## config.mk

```make
export PLATFORM = asap7
export DESIGN_NAME = logic_unit_pipe
export DESIGN_NICKNAME = d
export VERILOG_FILES = /design/src/rtl/logic_unit_pipe.sv
export SDC_FILE = /design/constraint.sdc
export NUM_CORES = 1
export LEC_CHECK = 0
export BUFFER_PORTS_ARGS = -buffer_cell BUFx3_ASAP7_75t_R
export CORE_MARGIN = 1
export CORE_UTILIZATION = 43
export CORNER = BC
export CTS_CLUSTER_SIZE = 12
export DETAILED_ROUTE_END_ITERATION = 8
export HOLD_SLACK_MARGIN = 3.0
export PLACE_DENSITY_LB_ADDON = 0.1
export SYNTH_ARGS = -nofsm -noshare
export SYNTH_HDL_FRONTEND = slang
export SYNTH_SLANG_ARGS = --single-unit
```

## constraint.sdc

```tcl
# times in ps, capacitances in fF
create_clock -name clk -period 180 [get_ports clk]
set_input_delay 9 -clock clk [delete_from_list [all_inputs] [get_ports clk]]
set_output_delay 9 -clock clk [all_outputs]
set_load 0.5 [all_outputs]
```

## src/rtl/logic_unit_pipe.sv

```systemverilog
// Registered bitwise logic unit with valid/ready handshake, 2-entry result buffer and accumulate mode.
// Latency 1 cycle from push to out_valid; in_ready depends only on registered state, never on out_ready.
module logic_unit_pipe #(
    parameter int WIDTH = 8
) (
    input  logic             clk,
    input  logic             rst,
    input  logic             in_valid,
    output logic             in_ready,
    input  logic [2:0]       in_op,
    input  logic             in_acc,
    input  logic [WIDTH-1:0] in_a,
    input  logic [WIDTH-1:0] in_b,
    output logic             out_valid,
    input  logic             out_ready,
    output logic [WIDTH-1:0] out_res,
    output logic             out_par
);

    logic [WIDTH-1:0] mem [2];
    logic             wr_ptr;
    logic             rd_ptr;
    logic [1:0]       count;
    logic [WIDTH-1:0] acc;
    logic             run;
    logic [WIDTH-1:0] opb;
    logic [WIDTH-1:0] res;
    logic             push;
    logic             pop;

    // run holds in_ready low during reset and until the first clock after release
    assign in_ready  = run && (count != 2'd2);
    assign out_valid = (count != 2'd0);
    assign push      = in_valid && in_ready;
    assign pop       = out_valid && out_ready;

    always_comb begin
        opb = in_acc ? acc : in_b;
        res = '0;
        case (in_op)
            3'b000:  res = in_a & opb;
            3'b001:  res = in_a | opb;
            3'b010:  res = ~in_a;
            3'b011:  res = ~(in_a & opb);
            3'b100:  res = ~(in_a | opb);
            3'b101:  res = in_a ^ opb;
            3'b110:  res = ~(in_a ^ opb);
            default: res = in_a;
        endcase
    end

    always_ff @(posedge clk or posedge rst) begin
        if (rst) begin
            mem[0] <= '0;
            mem[1] <= '0;
            wr_ptr <= 1'b0;
            rd_ptr <= 1'b0;
            count  <= 2'd0;
            acc    <= '0;
            run    <= 1'b0;
        end else begin
            run <= 1'b1;
            if (push) begin
                mem[wr_ptr] <= res;
                wr_ptr      <= ~wr_ptr;
                acc         <= res;
            end
            if (pop) begin
                rd_ptr <= ~rd_ptr;
            end
            if (push && !pop) begin
                count <= count + 2'd1;
            end else if (pop && !push) begin
                count <= count - 2'd1;
            end
        end
    end

    assign out_res = out_valid ? mem[rd_ptr] : '0;
    assign out_par = ^out_res;

endmodule

```

==> key figures, run 1 <==
Worst setup path
  • Critical path depth in cells: 7
  • R2R cell count: 7
  • CP peak stage delay: 44 ps
  • WS Path Type: reg -> out
  • Setup crit end kind: output pin
  • CP cell instances: BUFx6f > NAND2x1 > OA211x2 > XOR2x1 > XNOR2x1 > XNOR2x1 > BUFx3
  • CP arrival: 209 ps
  • CP dominant cell by count: XNOR2x1
  • Crit-path leading delay family: XOR/XNOR gates
  • Flop2flop setup slack: -9 ps
  • Worst path bufs/invs: 2
  • Setup crit start kind: flop
  • CP max-delay cell: DFFASRHQNx1
  • WP data required: 171 ps
  • Max Fanout on Critical Path: 17

CTS
  • Max Buffers Root-to-Sink: 2
  • CTS tree: done
  • TritonCTS buffer count: 5
  • Root buf cell: BUFx2
  • Clock transition at path regs: 22 ps
  • CTS sink count: 29
  • Clock Latency Late Sink: 37 ps
  • Htree depth: 2

Power and ir drop
  • Clk pwr share: 10.9%
  • NetSw: 649 uW
  • P per Cell Area: 41400 mW/mm^2
  • Lkg Pwr: 0.0267 uW
  • Peak VDD IR: 18.6 mV
  • Sw Share: 34.8%
  • Cell-internal power: 1220 uW
  • Sequential power share: 27.0%
  • Combinational Power Share: 62.1%

Synthesis
  • YS warnings: 1
  • Post-Syn Area per Cell: 0.135 sq um
  • Cells after synthesis: 273
  • Post-synth cell types: 29
  • FF+latch count, synth: 29
  • Seq/Total Area, Yosys: 29.7%
  • Synth Cell Area: 37.0 sq um

Outcome
  • Failing checks: negative setup slack
  • Status: finished, violations left

Timing
  • Fmax: 4.60 GHz
  • Worst rel slew slack: 79.0%
  • Period utilization: 121%
  • Slew @ Worst Pin: 67.4 ps
  • Final hold violations: 0
  • Post-layout min period: 218 ps
  • TNS Setup: -93.6 ps
  • Fin. max-slew vios: 0
  • # setup viols final: 15
  • RSZ-0062 raised after global routing: true
  • Hold WS: 2.82 ps
  • Final Skew: 3.82 ps
  • Setup ws final: -37.6 ps

Floorplanning
  • Io pins: 35
  • Die area: 127 sq um
  • Die span in x: 11.3 um
  • Starting Density: 43.6%
  • Core Region: 84.8 sq um
  • Rows: 34
  • Chip Height: 11.3 um

Detailed routing
  • DRT Pass-1 Iters: 3
  • Post-DR wirelength/cell: 1.61 um
  • 1st-iter DRT viols: 51
  • Number of vias per cell: 6.22
  • Vias: 2549
  • DRT Wirelength: 662 um
  • Final ANT Viol Nets: 0
  • # DRC: 0

Final layout
  • Final Non-Filler Cells: 410
  • # nets final: 365
  • Fillcell total: 465
  • Antenna diode count: 0
  • P&R area growth vs syn: 21.6%
  • Post-route cell area: 45.0 sq um
  • Fin util: 53.1%
  • Share of cells above drive strength 1: 47.7%
  • FF+latch area: 11.0 sq um
  • Multi-input logic area: 22.9 sq um

Global routing
  • Largest net degree at the start of global routing: 30
  • Vias in the first global route: 2414
  • Total Routing Usage GR: 6.90%
  • Grt ovf: 0
  • First-pass GRT wire length: 1130 um

Placed design
  • IO buf count: 34
  • Dpl cells: 393
  • Detail Placement HPWL: 491 um
  • Area after DPL: 42.0 sq um
  • Gpl congestion: 0.556

Hold path
  • Path type of the worst min-delay path: in -> async

Run
  • Max-cap violations: 0
## cell type report
cell class              instances  area share, %
multi-input cells             189           51.0
flip-flops and latches         29           24.4
repair buffers                 56           12.2
well taps                      68           4.41
inverters                      30           3.05
tie cells                      30           2.92
clock buffers                   8           2.01
## metal layers
layer	vias to the layer above	wire [um]	global-route usage, %
M1	1029	-	-
M2	1405	288	16.6
M3	100	310	13.0
M4	15	46	2.03
M5	0	17	2.14
M6	0	0	0
M7	-	0	0
## placed cells by master, fill, tap and decap left out, types with 3 or more instances in the layout
cell type	instances
DFFASRHQNx1	29
OR3x1	8
OA21x2	10
AND3x1	3
NOR2x1	9
XNOR2x1	6
OAI21x1	3
OR4x1	8
BUFx2	9
NAND2x1	32
AOI21x1	8
AND2x2	17
AND4x1	14
TIEHIx1	30
XNOR2x2	4
NAND2x2	17
BUFx6f	4
BUFx3	45
OA211x2	24
INVx1	27
OA31x2	21
## cells by family (layout without fill, tap and decap cells)
group	Yosys count	after routing	synth area share (%)
AO/OA/AOI/OAI	67	67	26.8
XOR/XNOR	11	11	5.05
AND/OR/NAND/NOR	111	111	27.7
flip-flops	29	29	29.7
other	1	30	0.118
buffers and inverters	54	94	10.6
## path summary, 6_finish.rpt
path | start | end
hold reg to reg | mem[10]$_DFFE_PP0P_ | mem[10]$_DFFE_PP0P_
hold / removal | rst | count[0]$_DFFE_PP0P_
max in group asynchronous | rst | acc[6]$_DFFE_PP0P_
setup reg to reg | count[1]$_DFFE_PP0P_ | mem[0]$_DFFE_PP0P_
setup / recovery | rd_ptr$_DFFE_PP0P_ | out_par
min in group clk | in_a[7] | acc[7]$_DFFE_PP0P_
## what timing repair did
item,CTS,global route
endpoints found under the hold margin,30,0
resized for setup,15,11
pin swaps,6,3
setup buffers,4,0
setup endpoints to repair,19,19
hold buffers,3,0
cloned,2,0
## power by group through the flow
stage	logic, uW	clock network, uW	registers (uW)
after CTS	1140	206	489
final	1160	204	503
after global routing	1210	214	510
after global placement	1090	0	494
after detailed placement	1100	0	494
after floorplan	984	0	482
## worst reg2reg max path, stage by stage, from the launching register on
cell	delay, ps
DFFASRHQNx1	51
BUFx3	18
INVx2	7
AO211x2	22
OR2x2	22
BUFx6f	20
NAND2x2	13
OA31x2	21
## per-stage QoR
step	setup WS, ps	total power, uW
floorplan	-4.46	1470
global placement	-0.0564	1590
detailed placement	-2.63	1590
CTS	-38.3	1840
global route	-45.3	1930
finish	-37.6	1860
## flip-flops by register name (all words and copies together) (netlist names)
register	flops
mem	16
run	1
acc	8
rd_ptr	1
wr_ptr	1
count	2
## cell usage after synthesis
master / count / area, sq um
NAND2x1: 46 / 4.02
DFFASRHQNx1: 29 / 11.0
INVx1: 28 / 1.22
OA211x2: 24 / 2.80
OA31x2: 21 / 4.59
AND2x2: 17 / 1.49
AND4x1: 14 / 1.43
BUFx3: 10 / 0.875
OA21x2: 10 / 1.02
NOR2x1: 9 / 0.787
AOI21x1: 8 / 0.933
OR3x1: 8 / 0.700
OR4x1: 8 / 0.816
BUFx2: 6 / 0.437
BUFx6f: 6 / 0.875
XNOR2x1: 6 / 1.05
XNOR2x2: 4 / 0.642
AND3x1: 3 / 0.262
NAND2x2: 3 / 0.437
OAI21x1: 3 / 0.350
OR2x2: 2 / 0.175
AO211x2: 1 / 0.233
BUFx12f: 1 / 0.262
BUFx4f: 1 / 0.117
INVx2: 1 / 0.0583
INVx3: 1 / 0.0729
OR5x1: 1 / 0.117
TIEHIx1: 1 / 0.0437
XOR2x1: 1 / 0.175
Power figures use the tool's default switching activity.
==> inputs of run 2 (changes only) <==
==> constraint.sdc (replaced) <==
# times in ps, capacitances in fF
create_clock -name clk -period 180 [get_ports clk]
set_input_delay 18 -clock clk [delete_from_list [all_inputs] [get_ports clk]]
set_output_delay 18 -clock clk [all_outputs]
set_load 0.5 [all_outputs]
==> run 2 against run 1 <==
The flow still finishes with violations (negative setup slack). Worst hold slack improved by 6.1 ps. Cell count grew 1.2%. Sequential power decreased by 3%. Via count down 1.1%. Global-route usage is 0.38 points lower. Power fell by 0.58%. First-iteration DRC count up 2.0%. Critical path type unchanged. Clock power increased by 2%. Critical endpoint unchanged. Routed wire length shrank 2.0%. Combinational power about the same. Non-clock buffer count increased by 5. Utilization fell by 0.46 points.
==> key figures, run 2 (same netlist as run 1, synthesis figures left out) <==
Timing
  • # setup viols final: 7
  • Setup ws final: -45.2 ps
  • Period utilization: 125%
  • Slew @ Worst Pin: 71.4 ps
  • Fmax: 4.44 GHz
  • Post-layout min period: 225 ps
  • Fin. max-slew vios: 0
  • Final hold violations: 0
  • Final Skew: 2.44 ps
  • RSZ-0062 raised after global routing: true
  • Worst rel slew slack: 77.7%

Worst setup path
  • Setup crit end kind: output pin
  • CP arrival: 207 ps
  • Setup crit start kind: flop
  • CP dominant cell by count: XNOR2x1
  • Max Fanout on Critical Path: 17
  • CP max-delay cell: DFFASRHQNx1
  • CP peak stage delay: 44 ps
  • Crit-path leading delay family: XOR/XNOR gates
  • Worst path bufs/invs: 2
  • WS Path Type: reg -> out
  • CP cell instances: BUFx6f > NAND2x1 > OA211x2 > XOR2x1 > XNOR2x1 > XNOR2x1 > BUFx3
  • WP data required: 162 ps

Detailed routing
  • Number of vias per cell: 6.08
  • DRT Pass-1 Iters: 4
  • # DRC: 0
  • Vias: 2522
  • 1st-iter DRT viols: 52
  • DRT Wirelength: 649 um
  • Post-DR wirelength/cell: 1.56 um
  • Final ANT Viol Nets: 0

Floorplanning
  • Die area: 127 sq um
  • Chip Height: 11.3 um
  • Io pins: 35
  • Starting Density: 43.6%
  • Core Region: 84.8 sq um
  • Rows: 34
  • Die span in x: 11.3 um

Global routing
  • Total Routing Usage GR: 6.53%
  • Largest net degree at the start of global routing: 30
  • First-pass GRT wire length: 1100 um
  • Grt ovf: 0
  • Vias in the first global route: 2435

Power and ir drop
  • Lkg Pwr: 0.0257 uW
  • P per Cell Area: 41600 mW/mm^2
  • Peak VDD IR: 24.2 mV
  • Design Power: 1850 uW

Final layout
  • Largest register FFs: 16
  • Multi-input logic area: 22.3 sq um
  • Final Non-Filler Cells: 415
  • FF+latch area: 11.0 sq um
  • Most frequent cells in the layout: BUFx3, NAND2x1, TIEHIx1, DFFASRHQNx1, INVx1
  • Top flop regs: mem (16), acc (8), count (2)
  • Post-route cell area: 44.6 sq um
  • Fillcell total: 476
  • Antenna diode count: 0
  • # nets final: 370
  • Reg with most FFs: mem
  • Share of cells above drive strength 1: 45.5%
  • P&R area growth vs syn: 20.6%
  • Commonest non-fill, non-tap cell in the layout: BUFx3

CTS
  • Clock Latency Late Sink: 36 ps
  • Clock transition at path regs: 20 ps
  • CTS sink count: 29
  • TritonCTS buffer count: 5
  • CTS tree: done
  • Htree depth: 2
  • Max Buffers Root-to-Sink: 2
  • Root buf cell: BUFx2

Placed design
  • Worst slack at placement: -4.10 ps
  • IO buf count: 34
  • Detail Placement HPWL: 503 um
  • Dpl cells: 400
  • Gpl congestion: 0.507
  • Area after DPL: 42.7 sq um

Outcome
  • Status: finished, violations left
  • Failing checks: negative setup slack

Run
  • Max-cap violations: 0

Hold path
  • Path type of the worst min-delay path: in -> reg
## run 2: cell count changes in the layout (fill, tap and decap cells not counted), moves of 2 or more
cell,previous run,this run
NAND2x1,32,42
BUFx2,9,7
BUFx3,45,54
BUFx8,0,2
NAND2x2,17,7
BUFx4f,2,0
## run 2: report_power, final
| group | leakage, uW | switching [uW] | internal [uW] | total, uW |
|---|---|---|---|---|
| Clock | 0.000750 | 84.6 | 124 | 209 |
| Combinational | 0.0214 | 453 | 706 | 1160 |
| Sequential | 0.00353 | 91.6 | 394 | 486 |
| Total | 0.0257 | 629 | 1220 | 1850 |
## run 2: final cells by class
| class | count | share of cell area (%) |
|---|---|---|
| multi-input cells | 189 | 49.9 |
| inverters | 30 | 3.11 |
| clock buffers | 8 | 2.12 |
| tie cells | 30 | 2.94 |
| repair buffers | 61 | 12.8 |
| flip-flops and latches | 29 | 24.6 |
| well taps | 68 | 4.45 |
## run 2: layer usage
metal  share of wire (%)  wire, um  vias to the layer above  GRT usage, %
M7                     0         0                        -             0
M6                     0         0                        0             0
M5                   2.9        19                        0          2.08
M4                   6.0        39                       16          1.71
M3                    48       309                       73          12.4
M2                    43       281                     1395          15.8
M1                     -         -                     1038             -
## run 2: final timing paths
| kind | from | endpoint | slack, ps | cells after the start |
|---|---|---|---|---|
| max in group asynchronous | rst | mem[6]$_DFFE_PP0P_ | 147 | 4 |
| worst min register to register | mem[2]$_DFFE_PP0P_ | mem[2]$_DFFE_PP0P_ | 49 | 2 |
| worst max register to register | count[1]$_DFFE_PP0P_ | mem[6]$_DFFE_PP0P_ | -1 | 7 |
| worst max-delay path | rd_ptr$_DFFE_PP0P_ | out_par | -45 | 7 |
| worst min-delay path | out_ready | count[1]$_DFFE_PP0P_ | 9 | 4 |
| min in group asynchronous | rst | count[1]$_DFFE_PP0P_ | 11 | 4 |
## run 2: repair_timing
action                     CTS  global route
pin swaps                    0             5
setup endpoints to repair   14            12
resized for setup            0             9
hold endpoints to repair     9             0
gates cloned                 0             1
hold buffers                 2             0
setup buffers                1             3
## run 2: worst min-delay path: cells and delay by family
kind                   cells  cell delay [ps]
AO/OA/AOI/OAI              1                6
AND/OR/NAND/NOR            1               11
buffers and inverters      2               24
## run 2: per-stage QoR
| step | hold WS (ps) | TNS (ps) | utilization (%) |
|---|---|---|---|
| finish | 8.92 | -56.2 | 52.6 |
| global route | 8.88 | -108 | 52.6 |
| CTS | 7.98 | -57.1 | 51.8 |
| detailed placement | 38.3 | -4.10 | 50.4 |
| global placement | 37.2 | -3.02 | 50.4 |
| floorplan | 23.1 | -20.9 | - |
==> inputs of run 3 (changes only) <==
--- a/config.mk
+++ b/config.mk
@@ -5,11 +5,11 @@
 export SDC_FILE = /design/constraint.sdc
 export NUM_CORES = 1
 export LEC_CHECK = 0
+export ABC_AREA = 1
 export BUFFER_PORTS_ARGS = -buffer_cell BUFx3_ASAP7_75t_R
 export CORE_MARGIN = 1
 export CORE_UTILIZATION = 43
 export CORNER = BC
-export CTS_CLUSTER_SIZE = 12
 export DETAILED_ROUTE_END_ITERATION = 8
 export HOLD_SLACK_MARGIN = 3.0
 export PLACE_DENSITY_LB_ADDON = 0.1
==> run 3 against run 2 <==
The run still ends with negative setup slack unresolved. Worst hold slack improved by 4.3 ps. Cell area increased by 19%. Die area increased by 15%. Cell count increased by 23%. Global-route usage increased by 0.19 points. Via count increased by 17%. Critical path type unchanged. Critical endpoint unchanged.
==> key figures, run 3 <==
Worst setup path
  • WP data required: 162 ps
  • Reg-to-reg critical path endpoint: mem[6]$_DFFE_PP0P_
  • Flop2flop setup slack: 5 ps
  • Setup crit start kind: flop
  • Setup crit end kind: output pin
  • FF-to-FF Start: count[1]$_DFFE_PP0P_
  • WS Path Type: reg -> out
  • CP arrival: 221 ps
  • Max Fanout on Critical Path: 9
  • R2R cell count: 9

Power and ir drop
  • P per Cell Area: 42300 mW/mm^2
  • Peak VDD IR: 30.7 mV
  • Design Power: 2240 uW
  • Lkg Pwr: 0.0320 uW

Final layout
  • Fin util: 54.6%
  • Most frequent cells in the layout: NAND2x1, BUFx3, AOI21x1, INVx1, NOR2x1
  • # nets final: 460
  • Antenna diode count: 0
  • FF+latch area: 11.0 sq um
  • Fillcell total: 567
  • Final Non-Filler Cells: 509
  • Multi-input logic area: 28.8 sq um
  • Post-route cell area: 53.0 sq um
  • Share of cells above drive strength 1: 34.8%
  • Top flop regs: mem (16), acc (8), count (2)
  • Reg with most FFs: mem
  • P&R area growth vs syn: 21.7%
  • Largest register FFs: 16

Detailed routing
  • # DRC: 0
  • Post-DR wirelength/cell: 1.50 um
  • Final ANT Viol Nets: 0
  • 1st-iter DRT viols: 38
  • DRT Pass-1 Iters: 2
  • Vias: 2954
  • Number of vias per cell: 5.80
  • DRT Wirelength: 763 um

Floorplanning
  • Core Region: 97.1 sq um
  • Chip Height: 12.1 um
  • Die area: 146 sq um
  • Rows: 36
  • Starting Density: 44.9%
  • Die span in x: 12.1 um
  • Io pins: 35

Run
  • Max-cap violations: 0

CTS
  • CTS tree: done
  • TritonCTS buffer count: 5
  • CTS sink count: 29
  • Clock Latency Late Sink: 37 ps
  • Max Buffers Root-to-Sink: 2
  • Clock transition at path regs: 21 ps
  • Root buf cell: BUFx2
  • Htree depth: 2

Timing
  • Period utilization: 133%
  • Worst rel slew slack: 78.7%
  • Final Skew: 3.09 ps
  • Final hold violations: 0
  • TNS Setup: -123 ps
  • Fmax: 4.19 GHz
  • RSZ-0062 raised after global routing: true
  • Slew @ Worst Pin: 68.1 ps
  • Fin. max-slew vios: 0
  • Setup ws final: -58.6 ps
  • Post-layout min period: 239 ps
  • # setup viols final: 9

Hold path
  • Path type of the worst min-delay path: in -> reg
  • Hold Path Sink: acc[4]$_DFFE_PP0P_
  • Hold depth: 4
  • Hold Crit Start: in_valid

Global routing
  • Vias in the first global route: 2968
  • Largest net degree at the start of global routing: 30
  • First-pass GRT wire length: 1310 um
  • Total Routing Usage GR: 6.72%
  • Grt ovf: 0

Placed design
  • Gpl congestion: 0.527
  • IO buf count: 34
  • Detail Placement HPWL: 642 um
  • Dpl cells: 493
  • Area after DPL: 51.3 sq um

Synthesis
  • Post-Syn Area per Cell: 0.128 sq um
  • Cells after synthesis: 341
  • Synth Cell Area: 43.6 sq um
  • Most frequent cell after synthesis: NAND2x1
  • Synth top area cells: DFFASRHQNx1, NAND2x1, AOI21x1
  • Post-synth top area share: 25.2%
  • Largest area contributor in the netlist: DFFASRHQNx1
  • Post-synth cell types: 35
  • FF+latch count, synth: 29
  • Async S/R FF share, synth: 100%
  • YS warnings: 1
  • Seq/Total Area, Yosys: 25.2%
  • Prevailing post-synth register cell: DFFASRHQNx1
  • Top cells by count, synth: NAND2x1, AOI21x1, INVx1

Outcome
  • Failing checks: negative setup slack
  • Status: finished, violations left
run 3: power by group:
part           total [uW]  leakage (uW)  switching (uW)  internal, uW
registers             498       0.00355            86.3           412
logic                1540        0.0277             677           864
clock network         203      0.000718            84.5           119
run 3: cell families (layout without fill, tap and decap cells):
| family | count (synthesis) | count (layout) | synth area share, % |
|---|---|---|---|
| buf+inv | 55 | 122 | 8.47 |
| other cells | 1 | 30 | 0.100 |
| compound gates | 74 | 74 | 19.5 |
| simple gates | 170 | 170 | 42.2 |
| flops | 29 | 29 | 25.2 |
| xor+xnor | 12 | 12 | 4.48 |
run 3: worst max-delay path by stage:
stage                         start       to  slack [ps]
6_report         rd_ptr$_DFFE_PP0P_  out_par         -59
5_1_grt          rd_ptr$_DFFE_PP0P_  out_par         -68
4_1_cts          rd_ptr$_DFFE_PP0P_  out_par         -59
3_5_place_dp     rd_ptr$_DFFE_PP0P_  out_par         -16
3_3_place_gp     rd_ptr$_DFFE_PP0P_  out_par         -13
2_1_floorplan  count[0]$_DFFE_PP0P_  out_par         0.3
run 3: layout make-up:
| class | instances | area share (%) |
|---|---|---|
| multi-input combinational | 256 | 54.4 |
| sequential | 29 | 20.7 |
| timing repair buffer | 71 | 12.5 |
| inverter | 43 | 4.26 |
| tap | 72 | 3.96 |
| tie | 30 | 2.47 |
| clock buffer | 8 | 1.70 |
run 3: critical path: stages, from the launching register on:
cell,delay (ps)
DFFASRHQNx1,45
BUFx6f,21
INVx8,10
NAND2x1,9
NAND3x1,15
XOR2x2,28
XOR2x2,26
XOR2x1,15
BUFx3,12
run 3: per-stage QoR:
| step | hold WS, ps | worst slack [ps] |
|---|---|---|
| 2_1_floorplan | 27.8 | 0.275 |
| 3_3_place_gp | 43.0 | -13.0 |
| 3_5_place_dp | 43.1 | -15.7 |
| 4_1_cts | 12.6 | -59.4 |
| 5_1_grt | 11.1 | -67.9 |
| 6_report | 13.2 | -58.6 |
run 3: layer usage:
metal	up-vias	routed length, um	GRT usage, %
M1	1236	-	-
M2	1599	321	15.2
M3	93	376	13.8
M4	26	42	2.01
M5	0	22	1.66
M6	0	0	0
M7	-	0	0
run 3: repair_timing:
action,CTS,global route
cloned,0,0
endpoints found under the setup margin,9,16
endpoints found under the hold margin,8,0
pin swaps,0,3
gates resized for setup,0,3
hold buffers,2,0
setup buffers,0,6
